### config.mk
export PLATFORM = asap7
export DESIGN_NAME = ff_capture_fifo
export DESIGN_NICKNAME = d
export VERILOG_FILES = /design/src/rtl/ff_capture_fifo.sv
export SDC_FILE = /design/constraint.sdc
export NUM_CORES = 1
export LEC_CHECK = 0
export BUFFER_PORTS_ARGS = -buffer_cell BUFx2_ASAP7_75t_R
export CORE_MARGIN = 3
export CORE_UTILIZATION = 50
export CORNER = TC
export DETAILED_ROUTE_END_ITERATION = 16
export GPL_ROUTABILITY_DRIVEN = 0
export GPL_TIMING_DRIVEN = 1
export PLACE_DENSITY = 0.69
export SYNTH_ARGS = -nofsm -noshare
export SYNTH_HDL_FRONTEND = slang
export SYNTH_SLANG_ARGS = --single-unit
### constraint.sdc
# times in ps, capacitances in fF
create_clock -name clk -period 380 [get_ports clk]
set_input_delay 57 -clock clk [delete_from_list [all_inputs] [get_ports clk]]
set_output_delay 57 -clock clk [all_outputs]
set_load 10 [all_outputs]
### src/rtl/ff_capture_fifo.sv
// ff_capture_fifo: first-word-fall-through capture FIFO that sits behind a
// registered valid/data stage with no backpressure. Words that arrive while
// the FIFO is full (and not being popped) are dropped and counted.
module ff_capture_fifo #(
  parameter int SIZE  = 32,
  parameter int DEPTH = 8
) (
  input  logic                       clk,
  input  logic                       reset,
  input  logic                       valid_i,
  input  logic [SIZE-1:0]            data_i,
  input  logic                       rd_ready,
  input  logic                       clr_ovf,
  output logic                       rd_valid,
  output logic [SIZE-1:0]            rd_data,
  output logic [$clog2(DEPTH):0]     count,
  output logic                       full,
  output logic                       empty,
  output logic                       overflow,
  output logic [15:0]                drop_cnt
);

  localparam int AW = $clog2(DEPTH);
  localparam int PW = AW + 1;

  logic [SIZE-1:0] mem [DEPTH];
  logic [PW-1:0]   wptr;
  logic [PW-1:0]   rptr;
  logic            pop;
  logic            push;
  logic            drop;

  // Drop counter sticks at all-ones rather than wrapping back to zero.
  function automatic logic [15:0] sat_inc16(input logic [15:0] c);
    return (c == 16'hFFFF) ? c : c + 16'd1;
  endfunction

  // Status is derived purely from the registered pointers; the extra MSB
  // distinguishes full from empty when the address bits match.
  assign empty    = (wptr == rptr);
  assign full     = (wptr[AW-1:0] == rptr[AW-1:0]) && (wptr[AW] != rptr[AW]);
  assign count    = wptr - rptr;
  assign rd_valid = ~empty;
  assign rd_data  = mem[rptr[AW-1:0]];

  // A full FIFO still accepts a word when the head leaves in the same cycle;
  // this is the only combinational path (rd_ready -> push).
  assign pop  = rd_valid & rd_ready;
  assign push = valid_i & (~full | pop);
  assign drop = valid_i & full & ~pop;

  // Storage array: written on push, never reset.
  always_ff @(posedge clk) begin
    if (push) begin
      mem[wptr[AW-1:0]] <= data_i;
    end
  end

  // Read and write pointers advance on pop and push respectively.
  always_ff @(posedge clk or negedge reset) begin
    if (!reset) begin
      wptr <= '0;
      rptr <= '0;
    end else begin
      if (push) wptr <= wptr + 1'b1;
      if (pop)  rptr <= rptr + 1'b1;
    end
  end

  // Overflow bookkeeping: a drop in the same cycle as a clear wins and
  // restarts the count at one.
  always_ff @(posedge clk or negedge reset) begin
    if (!reset) begin
      overflow <= 1'b0;
      drop_cnt <= 16'd0;
    end else if (drop) begin
      overflow <= 1'b1;
      drop_cnt <= clr_ovf ? 16'd1 : sat_inc16(drop_cnt);
    end else if (clr_ovf) begin
      overflow <= 1'b0;
      drop_cnt <= 16'd0;
    end
  end

endmodule

* Yosys cells after proc, flatten, opt, wreduce, memory -nomap -nowiden
Memories as Yosys holds them, arrays and structs flattened.
Cells that the tools add are included.
** Word-level totals
- Flip-flop bits (word level) :: 25
- Memory bits (writable) :: 256
- Output and inout bits :: 56
- Memories kept :: 1
** Memory list
- mem :: words 8, width 32, read ports 1, clocked after Yosys merged registers in 0, wr ports 1, line 26 : logic [SIZE-1:0] mem [DEPTH];
** Operators by class
- Add/subtract/negate cells :: 4
- Eq/ne operators :: 5
- Mux-type cells :: 8
- Bitwise gates (word level) :: 8
- Reduce and logical (&&, ||, !) cells :: 3
** Operators by type and width (count)
- $mux W16 :: 4
- $add A16 B1 Y16 const B :: 1
- $eq A16 B16 Y1 const B :: 1
- $add A4 B1 Y4 const B :: 2
- $and A1 B1 Y1 :: 4
- $eq A4 B4 Y1 :: 1
- $mux W1 :: 4
- $sub A4 B4 Y4 :: 1
- $eq A3 B3 Y1 :: 1
- $not A1 Y1 :: 3
- $ne A2 B2 Y1 const B :: 1
- $reduce_and A2 Y1 :: 1
- $reduce_bool A2 Y1 :: 1
- $logic_and A1 B1 Y1 :: 1
- $ne A1 B1 Y1 :: 1
- $or A1 B1 Y1 :: 1

* Longest topological paths before layout
Gate-level depths: netlist (run 1).
- Depth in word-level cells :: 7
- Depth in mapped cells :: 10

* Worst setup path before layout (run 1)
OpenSTA, ideal clock, no wires.
- Path type :: register to output
- From :: register rptr[1]
- To :: output port count[1]
- Data arrival time :: 374.7 ps
- Path slack :: -51.7 ps
- Stages on the path, launching flop included :: 5
- Buffers on the path :: 2
- Cell sequence :: DFFASRHQNx1 BUFx2 INVx1 BUFx2 FAx1
** On the way
- Word-level cells in the longest chain between the ends :: 1
** Ends and longest elaborated chain
- from (decl) :: line 28 : logic [PW-1:0] rptr;
- from (signal assigned) :: line 66 : if (pop) rptr <= rptr + 1'b1;
- $sub A4 B4 Y4 :: line 42 : assign count = wptr - rptr;
- to (decl) :: line 16 : output logic [$clog2(DEPTH):0] count,
Every way passes these cells.

* Worst setup path after layout (run 1)
- From :: register rptr[1]
- To :: output port rd_data[31]
** On the way
- Word-level cells in the longest chain between the ends :: 1
** Ends and longest elaborated chain
- $mem_v2 Z8 W32
- to (decl) :: line 15 : output logic [SIZE-1:0] rd_data,
Every way passes these cells.

==> reports/qor_table.md, run 1 <==
| Step | Result | This run |
| --- | --- | --- |
| floorplan | Area enclosed by the die boundary | 657 um2 |
| logic synthesis | Predominant post-synthesis flop cell | DFFHQNx1_ASAP7_75t_R |
| drt | Detailed Route WL | 4190 um |
| global routing | Aggregate global-route resource usage | 7.29% |
| logic synthesis | Share of synthesized flip-flops with an asynchronous set or reset | 8.90% |
| floorplan | Floorplan die width | 25.6 um |
| run status | Outcome | finished, violations left |
| timing | Hold Fails Final Rpt | 0 |
| worst setup path | Register-to-Register Setup Slack | 22 ps |
| drt | DRC violation count after routing | 0 |
| timing | Setup repair after global routing missed its margin | yes |
| drt | Detailed-route wire length per cell | 2.30 um |
| timing | Time the final worst path needs with I/O delays and setup | 425 ps |
| floorplan | Placement Rows | 71 |
| timing | Final Cycle Share | 112% |
| worst setup path | Startpoint kind of the worst setup timing path | flip-flop |
| drt | Number of vias after detailed routing | 13300 |
| clocking | Number of buffers inserted during clock tree synthesis | 36 |
| logic synthesis | Synthesized instance count | 1512 |
| worst setup path | Critical Path Source | rptr[1] |
| worst setup path | Crit path max fanout | 8 |
| global routing | Via count of the first global-routing pass | 11900 |
| hold path | Hold WC Path Type | in -> reg |
| clocking | Clock insertion delay at the later pin of the skew report | 97 ps |
| placement | Port Buf Inserts | 92 |
| worst setup path | Worst reg2reg startpoint | rptr[0] |
| logic synthesis | Fraction of synthesized cell area taken by the top area cell type | 38.8% |
| floorplan | Total I/O pin count | 93 |
| drt | Routed via count divided by cell count | 7.32 |
| layout | Area overhead of the layout relative to synthesis | 14.4% |
| layout | Antenna diode count | 0 |
| logic synthesis | Largest area contributor in the netlist | DFFHQNx1_ASAP7_75t_R |
| clocking | Largest buffer count on any clock path | 3 |
| worst setup path | Kind of end point of the critical path | output pin |
| worst setup path | Critical path's slowest cell | DFFASRHQNx1_ASAP7_75t_R |
| layout | Fraction of layout instances using a drive strength above 1 | 27.1% |
| logic synthesis | Synthesized flop and latch total | 281 |
| drt | Drt first-iter violations | 297 |
| timing | Worst Setup Slack, final | -45.1 ps |
| clocking | Sink Count | 281 |
| logic synthesis | Number of unique standard cell types used by synthesis | 33 |
| logic synthesis | Cell types occupying the most area after synthesis | DFFHQNx1_ASAP7_75t_R, AO21x1_ASAP7_75t_R, NOR2x1_ASAP7_75t_R |
| power and ir drop | Leakage power | 181 nW |
| logic synthesis | Fraction of the yosys area taken by sequential cells | 43.7% |
| timing | Slew at the pin closest to its max-slew limit | 117 ps |
| placement | Placed cells | 1691 |
| layout | Fill cell instance count of the final layout | 1983 |
| worst setup path | Most numerous cell on the critical path | BUFx12f_ASAP7_75t_R |
| power and ir drop | Peak supply drop | 9.12 mV |
| layout | Post-layout net count | 1693 |
| power and ir drop | Pwr/cell area | 27600 nW/um2 |
| clocking | Depth of the CTS H-tree | 2 |
| run | Maximum Capacitance Violations | 0 |
| drt | Residual antenna-violating net count after detailed routing | 0 |
| logic synthesis | Synth warn | 1 |
| worst setup path | Critical path data arrival time | 368 ps |
| floorplan | Area of the core | 376 um2 |
| worst setup path | Crit path to | rd_data[31] |
| worst setup path | CP Data Required Time | 323 ps |
| timing | Final worst clock skew | 8.58 ps |
| timing | Maximum operating frequency | 2350 MHz |
| placement | Half-perimeter wire length of the detailed placement result | 2420 um |
| timing | Sum Neg Setup Slack | -1393 ps |
| layout | Layout Cells excl Fill | 1819 |
| worst setup path | Critical path class | reg -> out |
| worst setup path | Largest incremental delay on the critical path | 63 ps |
| layout | Final core utilization | 58.6% |
| floorplan | Die Ht | 25.6 um |
| global routing | Maximum number of pins on one net before global-route repair | 69 |
| timing | Endpoints failing setup | 36 |
| global routing | Grt total ovfl | 0 |
| clocking | Clock transition time at the flip-flop clock pins of the worst setup and hold paths | 17 ps |
| logic synthesis | Synthesized area | 193 um2 |
| drt | First drt pass iteration count | 4 |
| timing | Relative slew margins | 63.4% |
| clocking | Clock root buffer | BUFx4_ASAP7_75t_R |
| run status | Violated checks | negative setup slack |
| floorplan | Initial core utilization | 51.3% |
| global routing | Wire length of the first global-routing pass | 6250 um |
| worst setup path | Depth of the worst register-to-register path | 8 |
| worst setup path | Endpoint of the most critical register-to-register path | mem[4][22] |
| clocking | TritonCTS clock tree | done |
| placement | Pre-CTS worst setup slack | 33.1 ps |
| worst setup path | Cells along the critical path | BUFx6f -> BUFx12f -> BUFx12f -> INVx11 -> BUFx12f -> OA211x2 -> OR3x1 -> OA21x2 -> BUFx6f |
| logic synthesis | Mean cell area of the mapped netlist | 0.127 um2 |
| timing | Total count of max-transition violations in the final report | 0 |
[cell usage after synthesis, types with 2 or more instances]
cell type	count
OAI21x1_ASAP7_75t_R	37
NOR2x1_ASAP7_75t_R	266
AND2x2_ASAP7_75t_R	3
OR2x2_ASAP7_75t_R	37
AO22x1_ASAP7_75t_R	3
AO21x1_ASAP7_75t_R	293
OA211x2_ASAP7_75t_R	97
XOR2x2_ASAP7_75t_R	4
NAND3x1_ASAP7_75t_R	2
BUFx6f_ASAP7_75t_R	3
DFFASRHQNx1_ASAP7_75t_R	25
OA21x2_ASAP7_75t_R	38
XNOR2x2_ASAP7_75t_R	11
FAx1_ASAP7_75t_R	2
DFFHQNx1_ASAP7_75t_R	256
OR5x1_ASAP7_75t_R	8
AND5x1_ASAP7_75t_R	5
AND4x1_ASAP7_75t_R	6
OR4x1_ASAP7_75t_R	13
NAND2x1_ASAP7_75t_R	101
BUFx4f_ASAP7_75t_R	9
OR3x1_ASAP7_75t_R	45
BUFx2_ASAP7_75t_R	82
INVx1_ASAP7_75t_R	125
BUFx3_ASAP7_75t_R	23
AND3x1_ASAP7_75t_R	7
AOI21x1_ASAP7_75t_R	5
[worst min path at each step]
stage                 startpoint           end  slack [ps]  cells after the start
floorplan                  reset   drop_cnt[0]          36                      0
global placement    drop_cnt[15]  drop_cnt[15]          61                      1
detailed placement  drop_cnt[15]  drop_cnt[15]          62                      1
CTS                     rd_ready       rptr[0]         0.3                      3
global route             clr_ovf  drop_cnt[15]           2                      3
finish                data_i[26]    mem[1][26]           9                      3
[per-layer routing]
metal | routed length [um] | global-route usage (%) | vias up
M7 | 0 | 0 | -
M6 | 0 | 0 | 0
M5 | 123 | 1.75 | 0
M4 | 391 | 2.00 | 99
M3 | 1940 | 14.3 | 606
M2 | 1740 | 17.4 | 7334
M1 | - | - | 5279
[worst max-delay path, delay by kind of cell (launching register included)]
family	cells	cell delay (ps)
AO/OA/AOI/OAI	2	57
buffers and inverters	6	115
flip-flops	1	63
AND/OR/NAND/NOR	1	29
[final cells by class]
| class | count | area, um2 | share of cell area [%] |
|---|---|---|---|
| multi-input combinational | 987 | 93.6 | 42.5 |
| sequential | 281 | 84.1 | 38.2 |
| timing repair buffer | 196 | 22.5 | 10.2 |
| clock buffer | 58 | 8.54 | 3.88 |
| inverter | 126 | 5.79 | 2.63 |
| tap | 142 | 4.14 | 1.88 |
| tie | 25 | 1.09 | 0.496 |
| clock inverter | 3 | 0.496 | 0.225 |
| timing repair inverter | 1 | 0.0875 | 0.0397 |
[cells in the final DEF, fill, tap and decap left out, drive strengths merged, types with 37 or more instances in the layout]
master  synthesis  final
AO21          293    293
BUF           117    254
DFFHQN        256    256
INV           126    129
NAND2         101    101
NOR2          266    266
OA21           38     38
OA211          97     97
OAI21          37     37
OR2            37     37
OR3            45     45
[repair_timing]
| action | CTS | global route |
|---|---|---|
| pin swaps | 16 | 57 |
| gates resized for setup | 112 | 64 |
| endpoints found under the hold margin | 281 | 3 |
| setup endpoints to repair | 36 | 38 |
| cloned | 5 | 9 |
| hold buffers | 35 | 2 |
| setup buffers | 4 | 13 |
[power breakdown]
group	switching [mW]	internal (mW)	total (mW)
clock network	0.319	0.417	0.736
logic	1.69	1.67	3.36
registers	0.326	1.66	1.98
[through the flow]
stage,power [mW],area [um2],hold slack [ps]
CTS,5.92,215,0.265
detailed placement,4.94,200,61.6
floorplan,4.56,194,35.8
global placement,4.92,200,60.9
global route,6.29,220,2.42
finish,6.08,220,8.84
[registers in the layout, summed over array words and instances (netlist names)]
name,count
drop_cnt,16
overflow,1
rptr,4
mem,256
wptr,4
[cell families (layout without fill, tap and decap cells)]
| logic type | count (synthesis) | in the layout | share of synthesized area (%) |
|---|---|---|---|
| AND/OR/NAND/NOR | 493 | 493 | 22.8 |
| XOR/XNOR | 16 | 16 | 1.34 |
| other | 1 | 25 | 0.0227 |
| AO/OA/AOI/OAI | 476 | 476 | 24.2 |
| adder cells (fa/ha/maj) | 2 | 2 | 0.212 |
| flip-flops | 281 | 281 | 43.7 |
| buffers and inverters | 243 | 384 | 7.79 |
Note: power is estimated with default switching activity, not from simulation.
==> inputs of run 2 (changes only) <==
--- a/config.mk
+++ b/config.mk
@@ -13,6 +13,7 @@
 export GPL_ROUTABILITY_DRIVEN = 0
 export GPL_TIMING_DRIVEN = 1
 export PLACE_DENSITY = 0.69
+export SKIP_LAST_GASP = 1
 export SYNTH_ARGS = -nofsm -noshare
 export SYNTH_HDL_FRONTEND = slang
 export SYNTH_SLANG_ARGS = --single-unit
==> run 2 against run 1 <==
Compared with the run above: the run still ends with negative setup slack unresolved; sequential cell count is the same; worst setup slack improved by 5.1 ps; core utilization increased by 0.16 points; first-iteration DRC count fell by 9.8%; combinational power barely moved; critical path depth down 2; cell area increased by 0.28%; routed wire length is 2.0% higher; clock skew is 0.17 ps lower; largest cell class unchanged; highest routed layer unchanged.
==> reports/qor_table.md, run 2 (synthesized netlist as in run 1, its figures left out) <==
| Step | Result | This run | Delta |
| --- | --- | --- | --- |
| hold path | Worst Hold Depth | 3 | unchanged |
| drt | DRC violation count after routing | 0 | unchanged |
| floorplan | Initial core utilization | 51.3% | unchanged |
| drt | Number of vias after detailed routing | 13400 | was 13300 |
| worst setup path | Depth of the worst register-to-register path | 8 | unchanged |
| timing | Total count of max-transition violations in the final report | 0 | unchanged |
| clocking | Largest buffer count on any clock path | 3 | unchanged |
| layout | Most used cells in the layout excluding fill and tap cells | AO21x1_ASAP7_75t_R, NOR2x1_ASAP7_75t_R, DFFHQNx1_ASAP7_75t_R, INVx1_ASAP7_75t_R, NAND2x1_ASAP7_75t_R | unchanged |
| worst setup path | Endpoint of the most critical register-to-register path | mem[4][22] | unchanged |
| placement | Port Buf Inserts | 92 | unchanged |
| global routing | Maximum number of pins on one net before global-route repair | 69 | unchanged |
| timing | Relative slew margins | 62.8% | was 63.4% |
| floorplan | Placement Rows | 71 | unchanged |
| floorplan | Area enclosed by the die boundary | 657 um2 | unchanged |
| drt | First drt pass iteration count | 4 | unchanged |
| worst setup path | Kind of end point of the critical path | output pin | unchanged |
| power and ir drop | Pwr/cell area | 27500 nW/um2 | was 27600 nW/um2 |
| timing | Maximum operating frequency | 2380 MHz | was 2350 MHz |
| floorplan | Total I/O pin count | 93 | unchanged |
| global routing | Aggregate global-route resource usage | 7.28% | was 7.29% |
| worst setup path | Most numerous cell on the critical path | BUFx6f_ASAP7_75t_R | was BUFx12f_ASAP7_75t_R |
| timing | Time the final worst path needs with I/O delays and setup | 420 ps | was 425 ps |
| run status | Outcome | finished, violations left | unchanged |
| drt | Detailed Route WL | 4280 um | was 4190 um |
| clocking | Sink Count | 281 | unchanged |
| drt | Drt first-iter violations | 268 | was 297 |
| clocking | Number of buffers inserted during clock tree synthesis | 36 | unchanged |
| layout | Fraction of layout instances using a drive strength above 1 | 27.2% | was 27.1% |
| floorplan | Floorplan die width | 25.6 um | unchanged |
| worst setup path | Worst reg2reg startpoint | rptr[0] | unchanged |
| timing | Final worst clock skew | 8.41 ps | was 8.58 ps |
| placement | Half-perimeter wire length of the detailed placement result | 2420 um | unchanged |
| drt | Residual antenna-violating net count after detailed routing | 0 | unchanged |
| worst setup path | CP Data Required Time | 323 ps | about the same |
| clocking | TritonCTS clock tree | done | unchanged |
| drt | Detailed-route wire length per cell | 2.34 um | was 2.30 um |
| power and ir drop | Peak supply drop | 8.51 mV | was 9.12 mV |
| floorplan | Area of the core | 376 um2 | unchanged |
| layout | Leading cell type in the layout, fill and taps excluded | AO21x1_ASAP7_75t_R | unchanged |
| worst setup path | Crit path max fanout | 15 | was 8 |
| timing | Endpoints failing setup | 35 | was 36 |
| timing | Final Cycle Share | 111% | was 112% |
| timing | Sum Neg Setup Slack | -1231 ps | was -1393 ps |
| layout | Fill cell instance count of the final layout | 1974 | was 1983 |
| clocking | Clock insertion delay at the later pin of the skew report | 97 ps | about the same |
| power and ir drop | Leakage power | 182 nW | was 181 nW |
| worst setup path | Critical path class | reg -> out | unchanged |
| timing | Setup repair after global routing missed its margin | yes | unchanged |
| floorplan | Die Ht | 25.6 um | unchanged |
| power and ir drop | Final Total Pwr | 6.09 mW | was 6.08 mW |
| clocking | Clock transition time at the flip-flop clock pins of the worst setup and hold paths | 15 ps | was 17 ps |
| timing | Slew at the pin closest to its max-slew limit | 119 ps | was 117 ps |
| worst setup path | Critical Path Source | rptr[1] | unchanged |
| worst setup path | Critical path data arrival time | 363 ps | was 368 ps |
| global routing | Via count of the first global-routing pass | 11900 | about the same |
| layout | Area overhead of the layout relative to synthesis | 14.7% | was 14.4% |
| drt | Routed via count divided by cell count | 7.33 | was 7.32 |
| layout | Post-layout net count | 1698 | was 1693 |
| worst setup path | Cells along the critical path | BUFx6f -> BUFx12f -> BUFx16f -> OA211x2 -> OR3x1 -> OA21x2 -> BUFx6f | was BUFx6f -> BUFx12f -> BUFx12f -> INVx11 -> BUFx12f -> OA211x2 -> OR3x1 -> OA21x2 -> BUFx6f |
| worst setup path | Startpoint kind of the worst setup timing path | flip-flop | unchanged |
| global routing | Grt total ovfl | 0 | unchanged |
| timing | Hold Fails Final Rpt | 0 | unchanged |
| timing | Worst Setup Slack, final | -39.9 ps | was -45.1 ps |
| clocking | Depth of the CTS H-tree | 2 | unchanged |
| worst setup path | Register-to-Register Setup Slack | 21 ps | was 22 ps |
| layout | Number of flip-flops under the largest register name | 256 | unchanged |
| worst setup path | Critical path's slowest cell | DFFASRHQNx1_ASAP7_75t_R | unchanged |
| global routing | Wire length of the first global-routing pass | 6250 um | about the same |
| layout | Antenna diode count | 0 | unchanged |
| run | Maximum Capacitance Violations | 0 | unchanged |
| run status | Violated checks | negative setup slack | unchanged |
| hold path | Hold WC Path Type | in -> reg | unchanged |
| hold path | Hold-critical path endpoint | drop_cnt[15] | was mem[1][26] |
| worst setup path | Largest incremental delay on the critical path | 65 ps | was 63 ps |
| hold path | Hold wc startpoint | clr_ovf | was data_i[26] |
| clocking | Clock root buffer | BUFx4_ASAP7_75t_R | unchanged |
## run 2: critical path, delay by kind of cell (launching register included)
| family | cells | cell delay [ps] |
|---|---|---|
| compound gates | 2 | 62 |
| buf+inv | 4 | 96 |
| flops | 1 | 65 |
| simple gates | 1 | 30 |
## run 2: what timing repair did
item | 4_1_cts | 5_1_grt
endpoints found under the setup margin | 36 | 38
setup buffers | 4 | 9
endpoints found under the hold margin | 281 | 3
hold buffers | 35 | 2
gates cloned | 5 | 17
pin swaps | 12 | 14
gates resized for setup | 89 | 83
## run 2: worst max path at each step
stage                        endpoint
after detailed placement  drop_cnt[8]
after CTS                 rd_data[19]
after global placement    rd_data[19]
final                     rd_data[22]
after global routing       rd_data[7]
after floorplan              count[1]
## run 2: through the flow
stage          instances  utilization (%)  hold WS (ps)  setup slack, ps  instance area [um2]
3_5_place_dp        1691             53.2          61.6             33.1                  200
5_1_grt             1824             58.8          2.42            -55.7                  221
3_3_place_gp        1691             53.2          60.9             36.6                  200
6_report            1824             58.8          7.79            -39.9                  221
4_1_cts             1796             57.2         0.265            -40.6                  215
2_1_floorplan       1536                -          35.8            -16.5                  194
## run 2: area by class of cell
| class | count | area, um2 | area share, % |
|---|---|---|---|
| multi-input combinational | 987 | 93.5 | 42.3 |
| sequential | 281 | 84.1 | 38.1 |
| timing repair buffer | 201 | 23.2 | 10.5 |
| clock buffer | 58 | 8.54 | 3.87 |
| inverter | 126 | 5.79 | 2.62 |
| tap | 142 | 4.14 | 1.87 |
| tie | 25 | 1.09 | 0.495 |
| clock inverter | 3 | 0.496 | 0.224 |
| timing repair inverter | 1 | 0.0875 | 0.0396 |
## run 2: layer usage
layer | global-route usage [%] | up-vias | share of wire [%] | wire length (um)
M7 | 0 | - | 0 | 0
M6 | 0 | 0 | 0 | 0
M5 | 1.75 | 0 | 2.9 | 125
M4 | 1.98 | 106 | 9.7 | 415
M3 | 14.2 | 640 | 46 | 1980
M2 | 17.4 | 7341 | 41 | 1760
M1 | - | 5288 | - | -
## run 2: power by group
group	total (mW)	switching (mW)	internal [mW]	leakage, nW
clock	0.738	0.321	0.417	11.5
combinational	3.36	1.69	1.67	108
sequential	1.98	0.325	1.66	62.7
